==> src/rtl/msg_deframer.sv <==
// Receive-side deframer: strips SOF/checksum framing from a byte stream and
// presents each verified payload as one wide message with a one-cycle strobe.
module msg_deframer #(
  parameter logic [7:0]  SOF       = 8'hA5,
  parameter int unsigned MSG_BYTES = 21,
  parameter int unsigned TIMEOUT   = 1000
) (
  input  logic                   clk,
  input  logic                   reset,
  input  logic [7:0]             in_data,
  input  logic                   in_valid,
  output logic [8*MSG_BYTES-1:0] msg,
  output logic                   msg_valid,
  output logic [15:0]            frames_ok,
  output logic [15:0]            frames_bad
);

  localparam int unsigned MSG_W = 8 * MSG_BYTES;
  localparam int unsigned IDX_W = (MSG_BYTES > 1) ? $clog2(MSG_BYTES) : 1;
  localparam int unsigned TMR_W = (TIMEOUT > 1) ? $clog2(TIMEOUT + 1) : 1;
  localparam logic [IDX_W-1:0] LAST_IDX = IDX_W'(MSG_BYTES - 1);
  localparam logic [TMR_W-1:0] TMR_LAST = TMR_W'(TIMEOUT - 1);
  localparam logic [15:0]      CNT_MAX  = 16'hFFFF;

  typedef enum logic [1:0] {
    IDLE    = 2'd0,
    PAYLOAD = 2'd1,
    CHECK   = 2'd2
  } state_t;

  state_t             state;
  state_t             state_nxt;
  logic [IDX_W-1:0]   idx;
  logic [7:0]         xor_acc;
  logic [TMR_W-1:0]   timer;
  logic [MSG_W-1:0]   shadow;

  logic               timeout_c;
  logic               store_c;
  logic               accept_c;
  logic               reject_c;

  // Abort fires on the idle cycle that would bring the timer to TIMEOUT;
  // a byte in that same cycle suppresses it.
  assign timeout_c = (state != IDLE) && !in_valid && (timer == TMR_LAST);

  always_ff @(posedge clk) begin
    if (reset) begin
      state <= IDLE;
    end else begin
      state <= state_nxt;
    end
  end

  always_comb begin
    state_nxt = state;
    store_c   = 1'b0;
    accept_c  = 1'b0;
    reject_c  = 1'b0;
    case (state)
      IDLE: begin
        if (in_valid && (in_data == SOF)) begin
          state_nxt = PAYLOAD;
        end
      end
      PAYLOAD: begin
        if (in_valid) begin
          store_c = 1'b1;
          if (idx == LAST_IDX) begin
            state_nxt = CHECK;
          end
        end else if (timeout_c) begin
          reject_c  = 1'b1;
          state_nxt = IDLE;
        end
      end
      CHECK: begin
        if (in_valid) begin
          if (in_data == xor_acc) begin
            accept_c = 1'b1;
          end else begin
            reject_c = 1'b1;
          end
          state_nxt = IDLE;
        end else if (timeout_c) begin
          reject_c  = 1'b1;
          state_nxt = IDLE;
        end
      end
      default: begin
        state_nxt = IDLE;
      end
    endcase
  end

  // Payload assembly: index and running XOR restart whenever the frame ends.
  always_ff @(posedge clk) begin
    if (reset) begin
      idx     <= '0;
      xor_acc <= '0;
    end else if (state_nxt == IDLE) begin
      idx     <= '0;
      xor_acc <= '0;
    end else if (store_c) begin
      xor_acc <= xor_acc ^ in_data;
      idx     <= (idx == LAST_IDX) ? '0 : idx + 1'b1;
    end
  end

  always_ff @(posedge clk) begin
    if (reset) begin
      shadow <= '0;
    end else begin
      for (int unsigned k = 0; k < MSG_BYTES; k++) begin
        if (store_c && (idx == IDX_W'(k))) begin
          shadow[8*k +: 8] <= in_data;
        end
      end
    end
  end

  always_ff @(posedge clk) begin
    if (reset) begin
      timer <= '0;
    end else if ((state == IDLE) || in_valid || timeout_c) begin
      timer <= '0;
    end else begin
      timer <= timer + 1'b1;
    end
  end

  // Published message only moves on a verified frame.
  always_ff @(posedge clk) begin
    if (reset) begin
      msg       <= '0;
      msg_valid <= 1'b0;
    end else begin
      msg_valid <= accept_c;
      if (accept_c) begin
        msg <= shadow;
      end
    end
  end

  always_ff @(posedge clk) begin
    if (reset) begin
      frames_ok  <= '0;
      frames_bad <= '0;
    end else begin
      if (accept_c && (frames_ok != CNT_MAX)) begin
        frames_ok <= frames_ok + 16'd1;
      end
      if (reject_c && (frames_bad != CNT_MAX)) begin
        frames_bad <= frames_bad + 16'd1;
      end
    end
  end

endmodule

==> config.mk <==
export PLATFORM = ihp-sg13g2
export DESIGN_NAME = msg_deframer
export DESIGN_NICKNAME = d
export VERILOG_FILES = /design/src/rtl/msg_deframer.sv
export SDC_FILE = /design/constraint.sdc
export NUM_CORES = 1
export LEC_CHECK = 0
export BUFFER_PORTS_ARGS = -buffer_cell sg13g2_buf_2
export CORE_MARGIN = 20
export CORE_UTILIZATION = 58
export CTS_CLUSTER_DIAMETER = 80
export DETAILED_ROUTE_END_ITERATION = 10
export GPL_ROUTABILITY_DRIVEN = 0
export GPL_TIMING_DRIVEN = 0
export PLACE_DENSITY = 0.82
export SETUP_SLACK_MARGIN = 0.1
export SLEW_MARGIN = 20
export SYNTH_ARGS = -nofsm -noshare
export SYNTH_HDL_FRONTEND = slang
export SYNTH_SLANG_ARGS = --single-unit
==> constraint.sdc <==
create_clock -name clk -period 1.6 [get_ports clk]
set_input_delay 0.4 -clock clk [delete_from_list [all_inputs] [get_ports clk]]
set_output_delay 0.4 -clock clk [all_outputs]
set_load 0.01 [all_outputs]
# After elaboration in Yosys (flattened, before gate mapping)
# Index checks and enable logic that the tools add are counted.
[word_totals] memories=0 rom_bits=0 latch_bits=0 word_cells=113 ram_bits=0 out_inout_bits=201 ff_bits=394
[op_classes] bitwise_logic=1 shift=0 div=0 mul=0 muxes=17 n_lt_le_gt_ge=0 n_eq_ne=27 reduce_logical=35 add_sub_neg=4
[ops] cell="== test 5 x 4 -> 1 bit, second input constant" n=8
[ops] cell="adder 16 x 1 -> 16 bit, second input constant" n=2
[ops] cell="!= test 16 bit, second input constant" n=2
[ops] cell="logical AND 1 bit" n=26
[ops] cell="== test 5 bit, second input constant" n=5
[ops] cell="== test 5 x 3 -> 1 bit, second input constant" n=4
[ops] cell="adder 10 x 1 -> 10 bit, second input constant" n=1
[ops] cell="== test 10 bit, second input constant" n=1
[ops] cell="== test 5 x 2 -> 1 bit, second input constant" n=2
[ops] cell="two-way mux 2 bit" n=5
[ops] cell="two-way mux 1 bit" n=9
[ops] cell="== test 8 bit" n=1
[ops] cell="== test 8 bit, second input constant" n=1
[ops] cell="XOR 8 bit" n=1
[ops] cell="one-hot mux 2 bit (3 select lines)" n=1
[ops] cell="adder 5 x 1 -> 5 bit, second input constant" n=1
[ops] cell="== test 5 x 1 -> 1 bit, second input constant" n=1
[ops] cell="zero test 5 bit" n=1
[ops] cell="two-way mux 5 bit" n=1
[ops] cell="zero test 2 bit" n=2
[ops] cell="OR reduction 2 bit" n=2
[ops] cell="== test 2 x 1 -> 1 bit, second input constant" n=1
[ops] cell="== test 2 bit, second input constant" n=1
[ops] cell="logical OR 1 bit" n=2
[ops] cell="3 further kinds" n=3

# Longest topological paths before layout
# Gate-level depths: netlist (run 1).
[depth] word_depth=8 depth_mapped=10

# Worst setup path before layout (run 1)
# Ideal clock, no wire load.
[synth_path] kind="input to register" startpoint="input port in_data[0]" endpoint="register frames_bad[3]" required_ns=1.478 setup_ns=0.122 path_stages=8 path_slack_ns=0.116 t_arrival_ns=1.362 path_buffers=2 cell_sequence="buf_8 > xnor2_1 > nand4_1 > o21ai_1 > a22oi_1 > buf_4 > nand4_1 > mux2_1"
[synth_via] elab_chain_cells=5
[synth_lines] element="start: declaration" line_no="10" text="input logic [7:0] in_data,"
[synth_lines] element="== test 8 bit" line_no="79" text="if (in_data == xor_acc) begin"
[synth_lines] element="two-way mux 1 bit" line_no="79"
[synth_lines] element="two-way mux 1 bit" line_no="78" text="if (in_valid) begin"
[synth_lines] element="one-hot mux 1 bit (2 select lines)" line_no="60" text="case (state)"
[synth_lines] element="logical AND 1 bit" line_no="153" text="if (reject_c && (frames_bad != CNT_MAX)) begin"
[synth_lines] element="end signal: assignment" line_no="154" text="frames_bad <= frames_bad + 16'd1;"
[synth_lines] element="end: declaration" line_no="15" text="output logic [15:0] frames_bad"
# No other way between the ends.
# A chain may end at the register's enable or synchronous reset.

# Worst setup path in the final report (run 1)
[layout_path] startpoint="register idx[2]" endpoint="register xor_acc[0]"
[layout_via] elab_chain_cells=6
[layout_lines] element="start: declaration" line_no="33" text="logic [IDX_W-1:0] idx;"
[layout_lines] element="start signal: assignment" line_no="106" text="idx <= (idx == LAST_IDX) ? '0 : idx + 1'b1;"
[layout_lines] element="== test 5 bit" line_no="69" text="if (idx == LAST_IDX) begin"
[layout_lines] element="two-way mux 2 bit" line_no="69"
[layout_lines] element="two-way mux 2 bit" line_no="67" text="if (in_valid) begin"
[layout_lines] element="one-hot mux 2 bit (3 select lines)" line_no="60"
[layout_lines] element="zero test 2 bit" line_no="101" text="end else if (state_nxt == IDLE) begin"
[layout_lines] element="OR reduction 2 bit (no source line)"
[layout_lines] element="end signal: assignment" line_no="105" text="xor_acc <= xor_acc ^ in_data;"
[layout_lines] element="end: declaration" line_no="34" text="logic [7:0] xor_acc;"
# No other way between the ends.

==> impl_metrics.tcl, run 1 <==
set metrics [dict create \
    grt.total_usage_pct 12.2 \
    core-area_mm2 0.0541 \
    swShare_pct 14.7 \
    maxSlewViolCount 0 \
    synth_area_leader_cell "dfrbpq_1" \
    synth_ff_type "dfrbpq_1" \
    wl_per_cell_um 28.2 \
    dr_wl_metal3_um 30300 \
    holdBufCountCts 0 \
    layout-drive-gt1-share_pct 18.2 \
    cp_data_required_time_ns 1.81 \
    cap_violations 0 \
    grt_pass1_vias 14700 \
    setup_violations 0 \
    num_rows 61 \
    wl_um 74400 \
    taps 0 \
    antenna_found_initial 0 \
    cp-start-kind "flop" \
    synth_top_area_share_pct 60.2 \
    diodes 0 \
    final_area_mm2 0.0416 \
    portBuffers 202 \
    period_share_pct 93.5 \
    crit_arrival_ns 1.71 \
    path_class "flop to flop" \
    rsz0062_at_grt "true" \
    pin_count 212 \
    nets 2646 \
    ctsHtreeMaxLevel 3 \
    ctsLongestPathBuffers 3 \
    ant_nets 0 \
    power_frac_clock_pct 38.1 \
    drtIter0Drc 971 \
    hpwl_um 55700 \
    die_y_um 275 \
    grt_max_degree 9 \
    ys_seq_area_share_pct 60.2 \
    slew_headroom_pct 84.2 \
    setup_tns_ns 0 \
    ys_seq_elements 394 \
    syn_avg_cell_area_um2 17.5 \
    netlist_area_mm2 0.0321 \
    drtPass1Iterations 5 \
    fin_util_pct 76.9 \
    clock_skew_ns 0.00917 \
    wl_metal2_um 38700 \
    max_freq_mhz 669 \
    design.die.area_mm2 0.0757 \
    initial_core_util_pct 59.3 \
    powerDensity_mw_per_mm2 534 \
    die_w_um 275 \
    seq_power_share_pct 60.0 \
    wl_metal4_um 5280 \
    ir_drop_v 0.0157 \
    drc 0 \
    finalCriticalPeriod_ns 1.50 \
    clkTransAtPathRegs_ns 0.03 \
    yosys_warnings 1 \
    path_max_fanout 8 \
    power.internal_mw 19.0 \
    via_per_inst 5.69 \
    cts_root_buf "buf_8" \
    yosysMostFrequentCell "nand2_1" \
    worst_pin_slew_ns 0.396 \
    numCtsBuffers 59 \
    gr-total-overflow 0 \
    drv_fanout 0 \
    synth_area_leaders "dfrbpq_1 (60%), nand2_1 (14%), a21oi_1 (9.0%), mux2_1 (2.1%), buf_1 (1.8%)" \
    endpoint_kind "flop" \
    power_switching_mw 3.26 \
    yosys-top-cells-count "nand2_1 (637), dfrbpq_1 (394), a21oi_1 (318)" \
    ys_types 36 \
    syn_inst 1836 \
    p_leak_nw 1070 \
    min_path_type "flop to flop" \
    cts_tree "built" \
    areaGrowthSynthToFinish_pct 29.8 \
    fillers 2197 \
    finalHoldViolCount 0 \
    cts_sinks 394 \
    grt_first_pass_wirelength_um 109000 \
    place_area_mm2 0.0375 \
    status "completed" \
    num_vias 15000 \
    power_frac_comb_pct 1.9 \
    clk_latency_ns 0.34 \
]
metrics by stage:
stage          setup WS (ns)  hold WS (ns)  power, mW  instances
2_1_floorplan          0.116         0.273       13.7       2229
3_3_place_gp          -0.218         0.280       13.8       2431
3_5_place_dp          -0.727         0.283       13.8       2537
4_1_cts               0.0709         0.284       22.2       2615
5_1_grt              0.00925         0.298       22.6       2641
6_report               0.104         0.287       22.2       2641
worst max-delay path, stage by stage, from the launching register on:
cell and delay, ns:
dfrbpq_1 0.19, buf_8 0.08, nor2b_2 0.11, buf_8 0.08, nand4_1 0.18, or2_1 0.18, buf_4 0.09, buf_8 0.08
nand3_1 0.05, nand2b_1 0.09, buf_8 0.09, buf_8 0.08, nor2_1 0.07
flip-flops by register name, indices dropped and copies added (netlist names):
| signal | count |
|---|---|
| msg_valid | 1 |
| frames_ok | 16 |
| state | 2 |
| timer | 10 |
| msg | 168 |
| shadow | 168 |
| frames_bad | 16 |
| idx | 5 |
| xor_acc | 8 |
path summary, 6_finish.rpt:
kind | startpoint | to | slack (ns) | depth (start not counted)
worst max register to register | idx[2] | xor_acc[0] | 0.10 | 12
worst max-delay path | idx[2] | xor_acc[0] | 0.10 | 12
worst min register to register | shadow[54] | msg[54] | 0.29 | 2
worst min-delay path | shadow[54] | msg[54] | 0.29 | 2
power groups by stage:
stage,Combinational [mW],Sequential (mW),Clock (mW)
after floorplan,0.229,13.5,0
after global placement,0.333,13.5,0
after detailed placement,0.386,13.5,0
after CTS,0.389,13.3,8.45
after global routing,0.469,13.3,8.78
final,0.424,13.3,8.46
cells in the final DEF (no fill, tap or decap), types with 26 or more instances in the layout:
cell / count
buf_1: 161
nand2_2: 28
mux2_1: 38
nor2_1: 49
nand2_1: 613
buf_2: 259
a21oi_1: 304
nor2b_1: 43
buf_8: 63
xor2_1: 26
tiehi: 394
dfrbpq_1: 382
buf_16: 60
layer usage:
layer   part of all wire, %  track usage, %
Metal5                 0.14               0
Metal4                  7.1           0.913
Metal3                   41            18.2
Metal2                   52            31.2
kinds of logic (layout without fill, tap and decap cells):
group | Yosys count | count (layout) | share of synthesized area, %
other | 1 | 394 | 0.0226
buffers and inverters | 172 | 584 | 5.28
AOI/OAI and AO/OA | 331 | 331 | 9.48
muxes | 38 | 38 | 2.15
xor gates and xnor gates | 44 | 44 | 1.99
DFF | 394 | 394 | 60.2
and+or+nand+nor | 856 | 856 | 20.9
what timing repair did:
item	in CTS	in global routing
setup endpoints to repair	310	281
pin swaps	9	25
setup buffers	11	26
gates resized for setup	90	94
final cells by class:
type | count | area (um^2) | area share [%]
clock buffer | 66 | 2800 | 6.72
multi-input combinational | 1269 | 11300 | 27.1
inverter | 15 | 81.6 | 0.196
clock inverter | 1 | 5.44 | 0.0131
tie | 394 | 2860 | 6.87
timing repair buffer | 345 | 3480 | 8.36
buffer | 157 | 1810 | 4.35
sequential | 394 | 19300 | 46.4
Power figures use the tool's default switching activity.
==> run 2: changes to the inputs <==
--- a/config.mk
+++ b/config.mk
@@ -6,7 +6,6 @@
 export NUM_CORES = 1
 export LEC_CHECK = 0
 export BUFFER_PORTS_ARGS = -buffer_cell sg13g2_buf_2
-export CORE_MARGIN = 20
 export CORE_UTILIZATION = 58
 export CTS_CLUSTER_DIAMETER = 80
 export DETAILED_ROUTE_END_ITERATION = 10
==> impl_metrics.tcl, run 2 (synthesis gave the netlist of run 1 again) <==
set metrics [dict create \
    status "finished with violations" \
    violations "negative setup slack" \
    ant_nets 0 \
    fillers 2144 \
    whs_ns 0.293 \
    drtIter0Drc 1114 \
    grt_pass1_vias 14700 \
    ir_drop_v 0.0127 \
    seq_power_share_pct 60.3 \
    crit_arrival_ns 1.90 \
    endpoint_kind "flop" \
    path_max_fanout 5 \
    power_frac_comb_pct 1.9 \
    hp-start "msg[123]" \
    taps 0 \
    fin_ws_ns -0.110 \
    total_power_mw 22.1 \
    min_path_type "flop to flop" \
    path_class "flop to flop" \
    cts_root_buf "buf_8" \
    grt_first_pass_wirelength_um 108000 \
    pin_count 212 \
    core-area_mm2 0.0541 \
    design.die.area_mm2 0.0730 \
    numCtsBuffers 59 \
    cp-start-kind "flop" \
    finalCriticalPeriod_ns 1.71 \
    cts_tree "built" \
    hpwl_um 54900 \
    clk_latency_ns 0.34 \
    setup_violations 3 \
    grt_max_degree 9 \
    powerDensity_mw_per_mm2 529 \
    place_area_mm2 0.0375 \
    p_leak_nw 1070 \
    cap_violations 0 \
    final_area_mm2 0.0418 \
    clkTransAtPathRegs_ns 0.03 \
    drc 0 \
    regArea_mm2 0.0193 \
    crit_start "xor_acc[5]" \
    slew_headroom_pct 83.4 \
    multi_input_area_mm2 0.0114 \
    layout_commonest_cell "nand2_1" \
    dp_worst_setup_slack_ns -0.736 \
    cp_data_required_time_ns 1.79 \
    initial_core_util_pct 59.3 \
    maxSlewViolCount 0 \
    period_share_pct 107 \
    finalHoldViolCount 0 \
    portBuffers 202 \
    die_w_um 270 \
    wl_um 73900 \
    via_per_inst 5.71 \
    nets 2650 \
    layout_common_cells "nand2_1 (610), tiehi (394), dfrbpq_1 (387)" \
    gr-total-overflow 0 \
    num_rows 61 \
    holdBufCountCts 0 \
    die_y_um 270 \
    cts_sinks 394 \
    power.internal_mw 18.9 \
    worst_pin_slew_ns 0.417 \
    wl_per_cell_um 27.9 \
    rsz0062_at_grt "true" \
    swShare_pct 14.6 \
    setup_tns_ns -0.269 \
    top_regs "msg (168), shadow (168)" \
    power_switching_mw 3.24 \
    ctsLongestPathBuffers 3 \
    max_freq_mhz 585 \
    grt.total_usage_pct 12.6 \
    ctsHtreeMaxLevel 3 \
    diodes 0 \
    clock_skew_ns 0.0103 \
    antenna_found_initial 0 \
    layout-drive-gt1-share_pct 19.1 \
    drv_fanout 0 \
    r2r-start "xor_acc[5]" \
    num_vias 15100 \
    power_frac_clock_pct 37.8 \
    areaGrowthSynthToFinish_pct 30.2 \
    drtPass1Iterations 5 \
]
==> run 2: critical path, stage by stage, from the launching register on <==
cell,delay [ns]
dfrbpq_2,0.20
xnor2_1,0.09
nand4_1,0.18
nor3_2,0.18
buf_1,0.11
buf_1,0.07
buf_1,0.07
buf_1,0.07
buf_1,0.08
buf_2,0.09
buf_8,0.07
and2_1,0.10
buf_8,0.08
nand3_1,0.08
a21oi_1,0.10
==> run 2: area by class of cell <==
class / count / area share, %
sequential: 394 / 46.2
multi-input combinational: 1269 / 27.3
timing repair buffer: 349 / 8.43
tie: 394 / 6.84
clock buffer: 65 / 6.59
buffer: 157 / 4.42
inverter: 15 / 0.195
clock inverter: 2 / 0.0434
==> run 2: per-stage QoR <==
step | std cells | util [%]
2_1_floorplan | 2229 | -
3_3_place_gp | 2431 | 67.9
3_5_place_dp | 2537 | 69.4
4_1_cts | 2625 | 75.5
5_1_grt | 2645 | 77.2
6_report | 2645 | 77.2
==> run 2: final timing paths <==
path | endpoint | slack, ns | depth (start not counted)
min | msg[123] | 0.29 | 2
min reg2reg | msg[123] | 0.29 | 2
max | frames_ok[15] | -0.11 | 14
max reg2reg | frames_ok[15] | -0.11 | 14
==> run 2: repair_timing <==
item                                    4_1_cts  5_1_grt
hold endpoints to repair                      0        0
setup buffers                                21       20
resized for setup                            76      135
endpoints found under the setup margin      317      301
pin swaps                                    13       23
==> run 2: routing by layer <==
| layer | wire (um) | track usage, % | part of all wire (%) | vias to the layer above |
|---|---|---|---|---|
| Metal5 | 43 | 0 | 0.058 | - |
| Metal4 | 4430 | 0.712 | 6.0 | 10 |
| Metal3 | 30400 | 18.8 | 41 | 555 |
| Metal2 | 39000 | 32.5 | 53 | 7010 |
| Metal1 | - | - | - | 7526 |
==> run 2: power groups by stage <==
stage / Combinational (mW) / Clock (mW) / Sequential (mW)
global placement: 0.334 / 0 / 13.5
global route: 0.470 / 8.71 / 13.3
floorplan: 0.229 / 0 / 13.5
detailed placement: 0.385 / 0 / 13.5
CTS: 0.389 / 8.35 / 13.3
finish: 0.425 / 8.36 / 13.3
==> run 3: changes to the inputs <==
--- a/config.mk
+++ b/config.mk
@@ -6,13 +6,16 @@
 export NUM_CORES = 1
 export LEC_CHECK = 0
 export BUFFER_PORTS_ARGS = -buffer_cell sg13g2_buf_2
+export CORE_ASPECT_RATIO = 0.5
 export CORE_UTILIZATION = 58
 export CTS_CLUSTER_DIAMETER = 80
 export DETAILED_ROUTE_END_ITERATION = 10
 export GPL_ROUTABILITY_DRIVEN = 0
 export GPL_TIMING_DRIVEN = 0
 export PLACE_DENSITY = 0.82
+export RECOVER_POWER = 50
 export SETUP_SLACK_MARGIN = 0.1
+export SKIP_LAST_GASP = 1
 export SLEW_MARGIN = 20
 export SYNTH_ARGS = -nofsm -noshare
 export SYNTH_HDL_FRONTEND = slang
==> impl_metrics.tcl, run 3 (synthesis gave the netlist of run 1 again) <==
set metrics [dict create \
    finalCriticalPeriod_ns 1.57 \
    drtPass1Iterations 5 \
    areaGrowthSynthToFinish_pct 35.4 \
    ant_nets 0 \
    wl_per_cell_um 31.5 \
    maxSlewViolCount 0 \
    num_rows 43 \
    reg2reg_to "msg[88]" \
    gr-total-overflow 0 \
    clk_latency_ns 0.29 \
    dp.cells 2537 \
    pin_count 212 \
    wl_metal4_um 5810 \
    clock_skew_ns 0.00634 \
    layout_commonest_cell "nand2_1" \
    path_class "flop to flop" \
    cts_root_buf "buf_16" \
    cp_data_required_time_ns 1.76 \
    crit_arrival_ns 1.73 \
    crit_start "xor_acc[6]" \
    final_cell_count_no_fill 2645 \
    finalHoldViolCount 0 \
    r2r-start "xor_acc[6]" \
    cap_violations 0 \
    die_w_um 368 \
    top_regs "msg (168), shadow (168)" \
    r2r_cells 11 \
    period_share_pct 98.0 \
    wl_um 83200 \
    final_area_mm2 0.0434 \
    layout_common_cells "nand2_1 (511), tiehi (394), dfrbpq_1 (387)" \
    drv_fanout 0 \
    grt_max_degree 9 \
    cts_tree "built" \
    die_y_um 201 \
    powerDensity_mw_per_mm2 526 \
    grt.total_usage_pct 13.0 \
    hpwl_um 55500 \
    taps 0 \
    wl_metal2_um 43300 \
    nets 2651 \
    grt_first_pass_wirelength_um 111000 \
    ir_drop_v 0.0111 \
    endpoint "msg[88]" \
    antenna_found_initial 0 \
    status "completed" \
    via_per_inst 5.97 \
    total_power_mw 22.9 \
    min_path_type "flop to flop" \
    initial_core_util_pct 59.4 \
    cp-start-kind "flop" \
    diodes 0 \
    worst_pin_slew_ns 0.411 \
    drc 0 \
    rsz0062_at_grt "true" \
    setup_violations 0 \
    dr_wl_metal3_um 34000 \
    cts_sinks 394 \
    grt_pass1_vias 14900 \
    slew_headroom_pct 83.6 \
    p_leak_nw 1020 \
    rrSetupSlack_ns 0.03 \
    core-area_mm2 0.0540 \
    fillers 1919 \
    numCtsBuffers 59 \
    ctsLongestPathBuffers 3 \
    clkTransAtPathRegs_ns 0.03 \
    design.die.area_mm2 0.0740 \
    setup_tns_ns 0 \
    max_freq_mhz 638 \
    ctsHtreeMaxLevel 3 \
    place_area_mm2 0.0375 \
    endpoint_kind "flop" \
    portBuffers 202 \
    layout-drive-gt1-share_pct 17.8 \
    path_max_fanout 8 \
    drtIter0Drc 1152 \
    num_vias 15800 \
]
## run 3: worst max-delay path: stages, from the launching register on
cell	delay, ns
dfrbpq_2	0.19
xnor2_1	0.12
nand4_1	0.21
buf_2	0.13
or3_1	0.17
buf_8	0.09
buf_16	0.08
buf_16	0.09
buf_8	0.08
buf_4	0.10
nand2_1	0.10
a21oi_2	0.08
## run 3: cell type report
class,instances,area (um^2),area share (%)
tie cells,394,2860,6.58
inverters,15,81.6,0.188
flip-flops and latches,394,19300,44.5
plain buffers,157,2320,5.35
clock buffers,66,2990,6.89
multi-input cells,1269,12100,27.9
repair buffers,350,3740,8.61
## run 3: repair_timing
action | 4_1_cts | 5_1_grt
resized for setup | 135 | 321
setup buffers | 16 | 26
setup endpoints to repair | 340 | 330
hold buffers | 0 | 0
pin swaps | 14 | 76
## run 3: worst min path at each step
stage	start	to	slack [ns]	cells past startpoint
after CTS	shadow[70]	msg[70]	0.27	2
after global placement	shadow[167]	msg[167]	0.28	2
after floorplan	shadow[120]	msg[120]	0.27	2
after detailed placement	shadow[101]	msg[101]	0.29	2
after global routing	shadow[98]	msg[98]	0.30	2
final	msg[29]	msg[29]	0.29	2
## run 3: through the flow
step / util (%) / setup WS [ns] / hold WS (ns)
6_report: 80.4 / 0.0322 / 0.292
5_1_grt: 80.4 / -0.0842 / 0.303
4_1_cts: 76.8 / 0.0818 / 0.274
3_5_place_dp: 69.5 / -0.889 / 0.285
3_3_place_gp: 68.1 / -0.228 / 0.280
2_1_floorplan: - / 0.116 / 0.273
## run 3: layer usage
layer	up-vias	GRT usage (%)	part of all wire, %
Metal1	7531	-	-
Metal2	7470	32.9	52
Metal3	772	20.1	41
Metal4	12	0.386	7.0
Metal5	-	0.0912	0.22
## run 3: report_power, final
group          internal [mW]  switching, mW  total (mW)
Sequential              13.3      0.0000854        13.3
Clock                   5.99           3.05        9.04
Combinational         0.0772          0.391       0.468
